$ cat src/rtl/fetch_execute_controller_pkg.sv
// Shared definitions for the fetch/execute sequencer: widths, opcodes, FSM state
// encodings and the instruction class reported by the decoder.
package fetch_execute_controller_pkg;

    localparam int FEC_DATA_W = 8;
    localparam int FEC_ADDR_W = 4;

    localparam logic [3:0] OP_NOP = 4'h0;
    localparam logic [3:0] OP_LDA = 4'h1;
    localparam logic [3:0] OP_LDB = 4'h2;
    localparam logic [3:0] OP_STA = 4'h3;
    localparam logic [3:0] OP_ADD = 4'h4;
    localparam logic [3:0] OP_SUB = 4'h5;
    localparam logic [3:0] OP_AND = 4'h6;
    localparam logic [3:0] OP_OR  = 4'h7;
    localparam logic [3:0] OP_JMP = 4'h8;
    localparam logic [3:0] OP_JZ  = 4'h9;
    localparam logic [3:0] OP_HLT = 4'hF;

    // Encodings are visible on the debug LEDs, so keep them stable.
    typedef enum logic [3:0] {
        ST_IDLE   = 4'd0,
        ST_FETCH  = 4'd1,
        ST_DECODE = 4'd2,
        ST_MEM_RD = 4'd3,
        ST_LOAD   = 4'd4,
        ST_MEM_WR = 4'd5,
        ST_ALU    = 4'd6,
        ST_ALU_WB = 4'd7,
        ST_PAUSE  = 4'd8,
        ST_HALT   = 4'd9
    } state_e;

    // Jumps and illegal opcodes are CLS_NOP: they finish in DECODE.
    typedef enum logic [2:0] {
        CLS_NOP,
        CLS_LOAD,
        CLS_STORE,
        CLS_ALU,
        CLS_HALT
    } op_class_e;

endpackage

$ cat src/rtl/fetch_execute_controller_decoder.sv
// Combinational instruction decoder: opcode nibble -> instruction class,
// jump decision (JZ uses the current zero flag) and illegal-opcode flag.
module fetch_execute_controller_decoder
    import fetch_execute_controller_pkg::*;
(
    input  logic [7:0] instr,
    input  logic       zero,
    output op_class_e  op_class,
    output logic       jump,
    output logic       illegal
);

    // Classify the opcode; A-E fall through to illegal and behave as NOP.
    always_comb begin
        op_class = CLS_NOP;
        jump     = 1'b0;
        illegal  = 1'b0;
        case (instr[7:4])
            OP_NOP:                         op_class = CLS_NOP;
            OP_LDA, OP_LDB:                 op_class = CLS_LOAD;
            OP_STA:                         op_class = CLS_STORE;
            OP_ADD, OP_SUB, OP_AND, OP_OR:  op_class = CLS_ALU;
            OP_JMP:                         jump     = 1'b1;
            OP_JZ:                          jump     = zero;
            OP_HLT:                         op_class = CLS_HALT;
            default:                        illegal  = 1'b1;
        endcase
    end

endmodule

$ cat src/rtl/fetch_execute_controller.sv
// Fetch/decode/execute sequencer for the 8-bit datapath. Owns PC, A, B, the
// zero flag and the sticky illegal flag; drives the RAM and ULA with one-cycle
// registered strobes.
//
//   state  | meaning
//   IDLE   | after reset, waiting for start
//   FETCH  | mem_rd at pc
//   DECODE | latch opcode, advance or redirect pc, pick execute path
//   MEM_RD | mem_rd at operand (LDA/LDB)
//   LOAD   | A or B <= mem_rdata
//   MEM_WR | mem_we at operand with A (STA)
//   ALU    | alu_enable with opcode
//   ALU_WB | A <= alu_result, update zero
//   PAUSE  | single-step wait for step/start
//   HALT   | stopped by HLT, registers retained
//
// "END" is not a state: every instruction's last state picks PAUSE or FETCH
// directly from step_mode.
module fetch_execute_controller
    import fetch_execute_controller_pkg::*;
#(
    parameter int DATA_W = FEC_DATA_W,
    parameter int ADDR_W = FEC_ADDR_W
) (
    input  logic              clock,
    input  logic              reset,
    input  logic              start,
    input  logic              step_mode,
    input  logic              step,
    output logic [ADDR_W-1:0] mem_addr,
    output logic              mem_rd,
    output logic              mem_we,
    output logic [DATA_W-1:0] mem_wdata,
    input  logic [DATA_W-1:0] mem_rdata,
    output logic [3:0]        alu_opcode,
    output logic              alu_enable,
    input  logic [DATA_W-1:0] alu_result,
    output logic [DATA_W-1:0] reg_a,
    output logic [DATA_W-1:0] reg_b,
    output logic [ADDR_W-1:0] pc,
    output logic [3:0]        state,
    output logic              busy,
    output logic              halted,
    output logic              illegal
);

    state_e            state_q, state_d;
    logic [ADDR_W-1:0] pc_q, pc_d;
    logic [DATA_W-1:0] reg_a_q, reg_a_d;
    logic [DATA_W-1:0] reg_b_q, reg_b_d;
    // Only the opcode half of IR is kept; the operand is consumed in DECODE.
    logic [3:0]        ir_op_q, ir_op_d;
    logic              zero_q, zero_d;
    logic              illegal_q, illegal_d;
    logic [ADDR_W-1:0] mem_addr_q, mem_addr_d;
    logic              mem_rd_q, mem_rd_d;
    logic              mem_we_q, mem_we_d;
    logic [3:0]        alu_opcode_q, alu_opcode_d;
    logic              alu_enable_q, alu_enable_d;

    logic [7:0]        instr;
    logic [ADDR_W-1:0] operand;
    op_class_e         dec_class;
    logic              dec_jump;
    logic              dec_illegal;
    state_e            end_next;

    assign instr    = mem_rdata[7:0];
    assign operand  = mem_rdata[ADDR_W-1:0];
    assign end_next = step_mode ? ST_PAUSE : ST_FETCH;

    fetch_execute_controller_decoder u_decoder (
        .instr    (instr),
        .zero     (zero_q),
        .op_class (dec_class),
        .jump     (dec_jump),
        .illegal  (dec_illegal)
    );

    // Next-state, register updates and next-cycle strobe values.
    always_comb begin
        state_d      = state_q;
        pc_d         = pc_q;
        reg_a_d      = reg_a_q;
        reg_b_d      = reg_b_q;
        ir_op_d      = ir_op_q;
        zero_d       = zero_q;
        illegal_d    = illegal_q;
        mem_addr_d   = mem_addr_q;
        alu_opcode_d = alu_opcode_q;

        case (state_q)
            ST_IDLE, ST_HALT: begin
                if (start) begin
                    state_d = ST_FETCH;
                    pc_d    = '0;
                end
            end
            ST_FETCH:  state_d = ST_DECODE;
            ST_DECODE: begin
                ir_op_d = instr[7:4];
                pc_d    = dec_jump ? operand : pc_q + 1'b1;
                if (dec_illegal) illegal_d = 1'b1;
                case (dec_class)
                    CLS_LOAD:  state_d = ST_MEM_RD;
                    CLS_STORE: state_d = ST_MEM_WR;
                    CLS_ALU:   state_d = ST_ALU;
                    CLS_HALT:  state_d = ST_HALT;
                    default:   state_d = end_next;
                endcase
            end
            ST_MEM_RD: state_d = ST_LOAD;
            ST_LOAD: begin
                if (ir_op_q == OP_LDB) reg_b_d = mem_rdata;
                else                   reg_a_d = mem_rdata;
                state_d = end_next;
            end
            ST_MEM_WR: state_d = end_next;
            ST_ALU:    state_d = ST_ALU_WB;
            ST_ALU_WB: begin
                reg_a_d = alu_result;
                zero_d  = (alu_result == '0);
                state_d = end_next;
            end
            ST_PAUSE: begin
                // start wins over step: restart from address 0.
                if (start) begin
                    state_d = ST_FETCH;
                    pc_d    = '0;
                end else if (step) begin
                    state_d = ST_FETCH;
                end
            end
            default: state_d = ST_IDLE;
        endcase

        // Strobes are decided from the state being entered so they are flops.
        mem_rd_d     = (state_d == ST_FETCH) || (state_d == ST_MEM_RD);
        mem_we_d     = (state_d == ST_MEM_WR);
        alu_enable_d = (state_d == ST_ALU);
        if (state_d == ST_FETCH) begin
            mem_addr_d = pc_d;
        end else if ((state_d == ST_MEM_RD) || (state_d == ST_MEM_WR)) begin
            mem_addr_d = operand;
        end
        if (state_d == ST_ALU) alu_opcode_d = instr[7:4];
    end

    // FSM and datapath registers; reset clears strobes asynchronously.
    always_ff @(posedge clock or negedge reset) begin
        if (!reset) begin
            state_q      <= ST_IDLE;
            pc_q         <= '0;
            reg_a_q      <= '0;
            reg_b_q      <= '0;
            ir_op_q      <= '0;
            zero_q       <= 1'b0;
            illegal_q    <= 1'b0;
            mem_addr_q   <= '0;
            mem_rd_q     <= 1'b0;
            mem_we_q     <= 1'b0;
            alu_opcode_q <= '0;
            alu_enable_q <= 1'b0;
        end else begin
            state_q      <= state_d;
            pc_q         <= pc_d;
            reg_a_q      <= reg_a_d;
            reg_b_q      <= reg_b_d;
            ir_op_q      <= ir_op_d;
            zero_q       <= zero_d;
            illegal_q    <= illegal_d;
            mem_addr_q   <= mem_addr_d;
            mem_rd_q     <= mem_rd_d;
            mem_we_q     <= mem_we_d;
            alu_opcode_q <= alu_opcode_d;
            alu_enable_q <= alu_enable_d;
        end
    end

    assign mem_addr   = mem_addr_q;
    assign mem_rd     = mem_rd_q;
    assign mem_we     = mem_we_q;
    assign mem_wdata  = reg_a_q;
    assign alu_opcode = alu_opcode_q;
    assign alu_enable = alu_enable_q;
    assign reg_a      = reg_a_q;
    assign reg_b      = reg_b_q;
    assign pc         = pc_q;
    assign state      = state_q;
    assign busy       = !(state_q inside {ST_IDLE, ST_HALT, ST_PAUSE});
    assign halted     = (state_q == ST_HALT);
    assign illegal    = illegal_q;

endmodule
$ cat config.mk
export PLATFORM = asap7
export DESIGN_NAME = fetch_execute_controller
export DESIGN_NICKNAME = d
export VERILOG_FILES = /design/src/rtl/fetch_execute_controller_pkg.sv /design/src/rtl/fetch_execute_controller_decoder.sv /design/src/rtl/fetch_execute_controller.sv
export SDC_FILE = /design/constraint.sdc
export NUM_CORES = 1
export LEC_CHECK = 0
export BUFFER_PORTS_ARGS = -buffer_cell BUFx4_ASAP7_75t_R
export CORE_UTILIZATION = 45
export CORNER = BC
export DETAILED_ROUTE_END_ITERATION = 8
export PLACE_DENSITY = 0.71
export SYNTH_ARGS = -nofsm -noshare
export SYNTH_HDL_FRONTEND = slang
export SYNTH_SLANG_ARGS = --single-unit
$ cat constraint.sdc
# times in ps, capacitances in fF
create_clock -name clock -period 240 [get_ports clock]
set_input_delay 24 -clock clock [delete_from_list [all_inputs] [get_ports clock]]
set_output_delay 24 -clock clock [all_outputs]
set_load 5 [all_outputs]
==> results of run 1 <==
-- area by class of cell --
cell class,instances,area (µm²)
Fill cell,452,33.3
Multi-Input combinational cell,168,18.2
Sequential cell,41,15.5
Timing Repair Buffer,79,7.86
Inverter,48,2.27
Tap cell,66,1.92
Tie cell,41,1.79
Clock buffer,8,0.904
-- power breakdown --
group	internal [mW]	total, mW	switching (mW)
Clock	0.0898	0.174	0.0846
Sequential	0.388	0.470	0.0818
Combinational	0.569	1.20	0.633
Total	1.05	1.85	0.800
-- per-stage QoR --
step | power [mW] | hold WS (ps) | setup WS [ps] | area, µm² | cells
detailed placement | 1.68 | 37.9 | 17.8 | 47.2 | 438
global placement | 1.67 | 37.6 | 20.2 | 47.2 | 438
finish | 1.85 | 1.21 | 11.7 | 48.4 | 451
global route | 1.90 | 0.0600 | 5.90 | 48.4 | 451
floorplan | 1.42 | 7.10 | 27.4 | 40.0 | 321
CTS | 1.85 | 0.197 | 12.9 | 48.2 | 447
-- flip-flops by register name, indices dropped and copies added (netlist names), 4 cells and up --
register,cells
alu_opcode,4
ir_op_q,4
mem_addr,4
mem_wdata,8
pc,4
reg_b,8
state,4
-- placed cells by master (no fill, tap or decap), types with 5 or more instances in the layout --
| cell | netlist | routed |
|---|---|---|
| BUFx2 | 10 | 11 |
| BUFx3 | 6 | 7 |
| OR4x1 | 6 | 6 |
| AO221x1 | 9 | 9 |
| NOR2x1 | 23 | 23 |
| AND4x1 | 5 | 5 |
| TIEHIx1 | 1 | 41 |
| INVx1 | 42 | 42 |
| BUFx4 | 0 | 66 |
| AO211x2 | 5 | 5 |
| DFFASRHQNx1 | 41 | 41 |
| OA211x2 | 9 | 9 |
| OA21x2 | 18 | 18 |
| AND2x2 | 9 | 9 |
| AND3x1 | 11 | 11 |
| NAND2x1 | 16 | 16 |
| AO21x1 | 21 | 21 |
| OR3x1 | 7 | 7 |
-- path summary, 6_finish.rpt --
path                       slack (ps)  depth (start not counted)          start       endpoint
max                                12                          6       state[0]  alu_opcode[1]
min                                 1                          2          reset   mem_wdata[4]
max reg2reg                        12                          6       state[0]  alu_opcode[1]
min reg2reg                        38                          1        illegal        illegal
max in group asynchronous         212                          2          reset     alu_enable
min in group clock                  2                          2  alu_result[4]   mem_wdata[4]
-- kinds of logic after synthesis --
logic type,after synthesis,share of synthesized area [%]
other,1,0.114
flip-flops,41,40.6
AO/OA/AOI/OAI,79,25.2
AND/OR/NAND/NOR,87,21.4
buffers and inverters,71,11.8
XOR/XNOR,2,0.838
-- layer usage --
layer,share of wire [%],vias up
M1,-,1106
M2,37,1558
M3,47,205
M4,10,46
M5,4.8,0
M6,0,0
M7,0,-
==> results_dict.tcl, run 1 <==
set metrics [dict create \
    postCtsSetupBuffers 0 \
    grt_pass1_wl_um 1270 \
    fp.dieW_um 11.2 \
    clock_skew_ps 3.29 \
    slew_violations 0 \
    grt_pass1_vias 2712 \
    wl_per_cell_um 1.81 \
    critPathTopFamily "simple AND/OR/NAND/NOR gates" \
    root_buffer "BUFx2" \
    gr-total-overflow 0 \
    crit_buf_inv 0 \
    endpoint_kind "flop" \
    wl_m3_um 387 \
    worst-slew-pin-transition_ps 101 \
    clkTransAtPathRegs_ps 27 \
    grt_busiest_layer "M2" \
    ys_ff_latch 41 \
    cts_hold_buf 1 \
    cts_buffers 5 \
    yosys-top-cells-area "DFFASRHQNx1 41%, NOR2x1 5.3%, AO21x1 4.8%" \
    utilization_pct 59.2 \
    vias_per_cell 6.46 \
    synth_top_flop_cell "DFFASRHQNx1" \
    fp-row-count 33 \
    cts_resized 0 \
    finalSetupViolCount 0 \
    cellPowerDensity_mw_per_mm2 38100 \
    route.layer.m2.wl_um 303 \
    worstHoldPathType "primary input to async pin" \
    yosysMostFrequentCell "INVx1" \
    drt_first_pass_iters 4 \
    status "finished clean" \
    ys.warnings.count 1 \
    ys_seq_area_share_pct 40.6 \
    clockBufferDepth 2 \
    synthArstFlopShare_pct 100 \
    area.growth.synth_to_final_pct 26.6 \
    critPathLaunchType "flop" \
    crit_path_max_fanout 7 \
    fmax_mhz 4380 \
    min_period_ps 228 \
    port_buffers 66 \
    place_congestion 0.582 \
    groute.usage.overall_pct 8.00 \
    p_leak_nw 24.7 \
    drive_gt1_share_pct 39.5 \
    dieArea_um2 126 \
    cts.sinks 41 \
    grt_start_max_net_pins 42 \
    max-cap-violations 0 \
    cts-htree-levels 2 \
    min_period_over_period_pct 95.1 \
    maxSlewHeadroom_pct 68.5 \
    arrival_ps 255 \
    worstPathRequired_ps 267 \
    num_vias 2915 \
    wirelength_um 815 \
    diodes 0 \
    synth.distinct_cells 43 \
    cts_tree "built" \
    synth_area_um2 38.3 \
    setup_tns_ps 0 \
    avgSynthCellArea_um2 0.136 \
    m3_usage_pct 15.2 \
    ant_nets 0 \
    ir_drop_mv 6.72 \
    final_nets 405 \
    yosys-top-cells-count "42 x INVx1, 41 x DFFASRHQNx1, 23 x NOR2x1" \
    core-area_um2 81.8 \
    crit_path_cell_trace "AND2x4 > AND3x2 > OA211x2 > NOR3x2 > AND4x1 > OA21x2" \
    synth_top_area_share_pct 40.6 \
    yosysTopAreaCell "DFFASRHQNx1" \
    synthCells 281 \
    clock_latency_ps 40 \
    hold_viol 0 \
    rsz0062_at_grt "false" \
    boundaryPins 67 \
    path_class "flop to flop" \
    crit_slowest_cell "DFFASRHQNx1" \
    die-height_um 11.2 \
    initial_utilization_pct 46.8 \
    post-dp-hpwl_um 625 \
    grtUsagem2_pct 18.4 \
    drc_errors 0 \
    worst_path_largest_cell_delay_ps 66 \
    m4_usage_pct 2.61 \
    drt_iter0_markers 98 \
    wl_m4_um 83 \
]
Power figures use the tool's default switching activity.
==> inputs of run 2 (changes only) <==
==> constraint.sdc (replaced) <==
# times in ps, capacitances in fF
create_clock -name clock -period 220 [get_ports clock]
set_input_delay 22 -clock clock [delete_from_list [all_inputs] [get_ports clock]]
set_output_delay 22 -clock clock [all_outputs]
set_load 5 [all_outputs]
==> results_dict.tcl, run 2 (synthesis results as in run 1) <==
set metrics [dict create \
    status "complete, but fails checks" \
    violations "negative setup slack" \
    endpoint_kind "flop" \
    post-place-ws_ps -1.47 \
    fp.dieW_um 11.2 \
    clock_skew_ps 3.87 \
    port_buffers 66 \
    groute.usage.overall_pct 8.07 \
    drt_iter0_markers 63 \
    max-cap-violations 0 \
    wl_per_cell_um 1.69 \
    cts_tree "built" \
    arrival_ps 259 \
    min_period_ps 222 \
    slew_violations 0 \
    grt_start_max_net_pins 42 \
    drt_first_pass_iters 4 \
    fmax_mhz 4510 \
    wirelength_um 800 \
    setup_tns_ps -5.18 \
    drc_errors 0 \
    root_buffer "BUFx2" \
    worstPathRequired_ps 257 \
    rsz0062_at_grt "true" \
    whs_ps 9.26 \
    final_nets 426 \
    gr-total-overflow 0 \
    clkTransAtPathRegs_ps 29 \
    worst_path_largest_cell_delay_ps 54 \
    area.growth.synth_to_final_pct 30.6 \
    post-dp-hpwl_um 619 \
    num_vias 3005 \
    cts_buffers 5 \
    route.layer.m2.wl_um 276 \
    cts.sinks 41 \
    vias_per_cell 6.37 \
    cellPowerDensity_mw_per_mm2 40300 \
    boundaryPins 67 \
    place_congestion 0.580 \
    cp_common_cell "OR3x1" \
    worstHoldPathType "primary input to flop" \
    cts-htree-levels 2 \
    grt_pass1_vias 2809 \
    critPathLaunchType "flop" \
    wl_m4_um 98 \
    ir_drop_mv 6.98 \
    worst-slew-pin-transition_ps 79.8 \
    grt_pass1_wl_um 1300 \
    finalSetupViolCount 3 \
    wl_m3_um 388 \
    min_period_over_period_pct 101 \
    crit_path_max_fanout 6 \
    core-area_um2 81.8 \
    p_leak_nw 26.1 \
    path_class "flop to flop" \
    diodes 0 \
    maxSlewHeadroom_pct 75.1 \
    top_layer "M5" \
    crit_path_cell_trace "BUFx3 > NAND2x1 > OR3x1 > OR3x1 > AO32x2 > OA211x2 > AO22x2" \
    fp-row-count 33 \
    crit_slowest_cell "DFFASRHQNx1" \
    die-height_um 11.2 \
    clockBufferDepth 2 \
    dieArea_um2 126 \
    ant_nets 0 \
    clock_latency_ps 40 \
    nFillCells 484 \
    initial_utilization_pct 46.8 \
    final_cell_mix "66 x BUFx4, 42 x INVx1, 41 x DFFASRHQNx1, 41 x TIEHIx1, 23 x NOR2x1" \
    hold_viol 0 \
    drive_gt1_share_pct 43.1 \
    timing.final.ws_setup_ps -1.92 \
    r2r_slack_ps -2 \
    final_common_cell "BUFx4" \
]
run 2: cell types whose count changed in the layout (fill, tap and decap cells not counted):
cell / previous run / this run
BUFx3: 7 / 19
BUFx2: 11 / 20
AND4x2: 0 / 2
AND4x1: 5 / 3
INVx3: 2 / 3
BUFx12: 2 / 0
BUFx8: 0 / 1
run 2: power breakdown:
| part | internal, mW | switching, mW | leakage (nW) |
|---|---|---|---|
| combinational | 0.657 | 0.698 | 21.0 |
| clock | 0.0595 | 0.0915 | 0.462 |
| sequential | 0.423 | 0.0835 | 4.57 |
run 2: final cells by class:
cell class / instances / area (µm²) / area share, %
flip-flops and latches: 41 / 15.5 / 31.1
repair buffers: 100 / 9.56 / 19.1
tie cells: 41 / 1.79 / 3.59
clock inverters: 1 / 0.0729 / 0.146
clock buffers: 7 / 0.612 / 1.23
inverters: 48 / 2.27 / 4.55
well taps: 66 / 1.92 / 3.85
multi-input cells: 168 / 18.2 / 36.4
run 2: worst paths after layout:
path                            endpoint          from  cells past startpoint
setup reg to reg             mem_addr[1]      state[0]                      7
setup / recovery             mem_addr[1]      state[0]                      7
max in group asynchronous  alu_opcode[0]         reset                      3
hold / removal                ir_op_q[1]  mem_rdata[5]                      2
hold reg to reg                  illegal       illegal                      1
min in group asynchronous   mem_wdata[6]         reset                      3
run 2: timing repair:
| item | 4_1_cts | 5_1_grt |
|---|---|---|
| gates resized for setup | 0 | 2 |
| setup buffers | 4 | 1 |
| hold buffers | 9 | 5 |
| hold endpoints to repair | 49 | 5 |
| pin swaps | 2 | 2 |
| gates cloned | 0 | 0 |
| endpoints found under the setup margin | 4 | 5 |
run 2: worst max-delay path, delay by kind of cell, from the launching register on:
kind	cells	cell delay [ps]
AO/OA/AOI/OAI	3	82
AND/OR/NAND/NOR	3	64
buffers and inverters	1	19
flip-flops	1	54
run 2: layer usage:
| metal | vias up | global-route usage (%) |
|---|---|---|
| M1 | 1148 | - |
| M2 | 1601 | 18.3 |
| M3 | 212 | 15.8 |
| M4 | 44 | 2.45 |
| M5 | 0 | 2.98 |
| M6 | 0 | 0 |
| M7 | - | 0 |
run 2: stage by stage:
step | cell area [µm²] | utilization, % | power (mW) | std cells
4_1_cts | 49.5 | 60.5 | 2.01 | 466
6_report | 50.0 | 61.1 | 2.01 | 472
2_1_floorplan | 40.0 | - | 1.54 | 321
3_5_place_dp | 47.8 | 58.4 | 1.85 | 445
5_1_grt | 50.0 | 61.1 | 2.08 | 472
3_3_place_gp | 47.8 | 58.4 | 1.84 | 445
==> inputs of run 3 (changes only) <==
--- a/config.mk
+++ b/config.mk
@@ -8,8 +8,11 @@
 export BUFFER_PORTS_ARGS = -buffer_cell BUFx4_ASAP7_75t_R
 export CORE_UTILIZATION = 45
 export CORNER = BC
+export CTS_CLUSTER_SIZE = 8
 export DETAILED_ROUTE_END_ITERATION = 8
 export PLACE_DENSITY = 0.71
+export RECOVER_POWER = 25
+export SLEW_MARGIN = 30
 export SYNTH_ARGS = -nofsm -noshare
 export SYNTH_HDL_FRONTEND = slang
 export SYNTH_SLANG_ARGS = --single-unit
==> results_dict.tcl, run 3 (synthesis results as in run 1) <==
set metrics [dict create \
    whs_ps 9.26 \
    fmax_mhz 4510 \
    rsz0062_at_grt "true" \
    r2r_slack_ps -2 \
    worstHoldPathType "primary input to flop" \
    worst-slew-pin-transition_ps 136 \
    slew_violations 0 \
    clock_skew_ps 3.87 \
    grt_pass1_wl_um 1300 \
    hold_viol 0 \
    critPathLaunchType "flop" \
    drc_errors 0 \
    p_leak_nw 26.0 \
    crit_path_max_fanout 6 \
    post-dp-hpwl_um 619 \
    diodes 0 \
    finalSetupViolCount 3 \
    power_mw 2.01 \
    utilization_pct 61.1 \
    wirelength_um 800 \
    drive_gt1_share_pct 43.1 \
    maxSlewHeadroom_pct 57.4 \
    grt_pass1_vias 2809 \
    endpoint_kind "flop" \
    cts-htree-levels 2 \
    final_cell_mix "65 x BUFx4, 42 x INVx1, 41 x DFFASRHQNx1, 41 x TIEHIx1, 23 x NOR2x1" \
    gr-total-overflow 0 \
    cellPowerDensity_mw_per_mm2 40300 \
    core-area_um2 81.8 \
    boundaryPins 67 \
    vias_per_cell 6.37 \
    min_period_over_period_pct 101 \
    final_nets 426 \
    timing.final.ws_setup_ps -1.92 \
    fp-row-count 33 \
    placed_area_um2 47.8 \
    root_buffer "BUFx2" \
    num_vias 3005 \
    reg2regPathDepth 7 \
    clockBufferDepth 2 \
    post-place-ws_ps -1.47 \
    wl_per_cell_um 1.69 \
    drt_first_pass_iters 4 \
    ant_nets 0 \
    clock_latency_ps 40 \
    fin_cells 472 \
    fp.dieW_um 11.2 \
    place_inst 445 \
    regToRegEndpoint "mem_addr[1]" \
    final_area_um2 49.9 \
    violations "negative setup slack" \
    min_to "ir_op_q[1]" \
    path_class "flop to flop" \
    dieArea_um2 126 \
    cts_buffers 5 \
    cts_tree "built" \
    grt_start_max_net_pins 42 \
    groute.usage.overall_pct 8.07 \
    min_period_ps 222 \
    hp-start "mem_rdata[5]" \
    hold_path_depth 2 \
    final_common_cell "BUFx4" \
    cts.sinks 41 \
    arrival_ps 259 \
    drt_iter0_markers 63 \
    area.growth.synth_to_final_pct 30.5 \
    place_congestion 0.580 \
    setup_tns_ps -5.18 \
    die-height_um 11.2 \
    status "complete, but fails checks" \
    clkTransAtPathRegs_ps 29 \
    port_buffers 66 \
    ir_drop_mv 6.98 \
    max-cap-violations 0 \
    initial_utilization_pct 46.8 \
    timing.rr.start "state[0]" \
    worstPathRequired_ps 257 \
]
run 3: cell types whose count changed in the layout (fill, tap and decap cells not counted):
cell,previous run,this run
BUFx2,20,21
BUFx4,66,65
run 3: report_power, final:
| part | switching (mW) | total (mW) | internal (mW) |
|---|---|---|---|
| clock network | 0.0915 | 0.151 | 0.0595 |
| logic | 0.698 | 1.35 | 0.656 |
| registers | 0.0835 | 0.507 | 0.423 |
| total | 0.873 | 2.01 | 1.14 |
run 3: cell type report:
cell class              instances  area [µm²]
multi-input cells             168        18.2
fillers                       485        31.9
tie cells                      41        1.79
clock buffers                   7       0.612
repair buffers                100        9.54
flip-flops and latches         41        15.5
clock inverters                 1      0.0729
well taps                      66        1.92
inverters                      48        2.27
run 3: critical path, cell delays in order (launching register included):
cell and delay (ps):
DFFASRHQNx1 54, BUFx3 19, NAND2x1 8, OR3x1 30, OR3x1 25, AO32x2 34
OA211x2 29, AO22x2 18
run 3: routing by layer:
layer / vias up / share of wire (%) / GRT usage (%) / wire length [µm]
M7: - / 0 / 0 / 0
M6: 0 / 0 / 0 / 0
M5: 0 / 4.6 / 2.98 / 37
M4: 44 / 12 / 2.45 / 98
M3: 211 / 49 / 15.8 / 388
M2: 1602 / 35 / 18.3 / 276
M1: 1148 / - / - / -
run 3: worst max-delay path by stage:
stage	cells past startpoint	endpoint	slack (ps)	start
6_report	7	mem_addr[1]	-2	state[0]
3_5_place_dp	7	mem_addr[1]	-1	state[0]
4_1_cts	7	mem_addr[1]	0.9	state[0]
2_1_floorplan	7	mem_addr[0]	7	state[0]
3_3_place_gp	7	mem_addr[0]	2	state[0]
5_1_grt	7	mem_addr[1]	-4	state[0]
run 3: repair_timing:
action,in CTS,in global routing
hold buffers,9,5
pin swaps,2,2
setup buffers,4,1
setup endpoints to repair,4,5
resized for setup,0,2
hold endpoints to repair,49,5
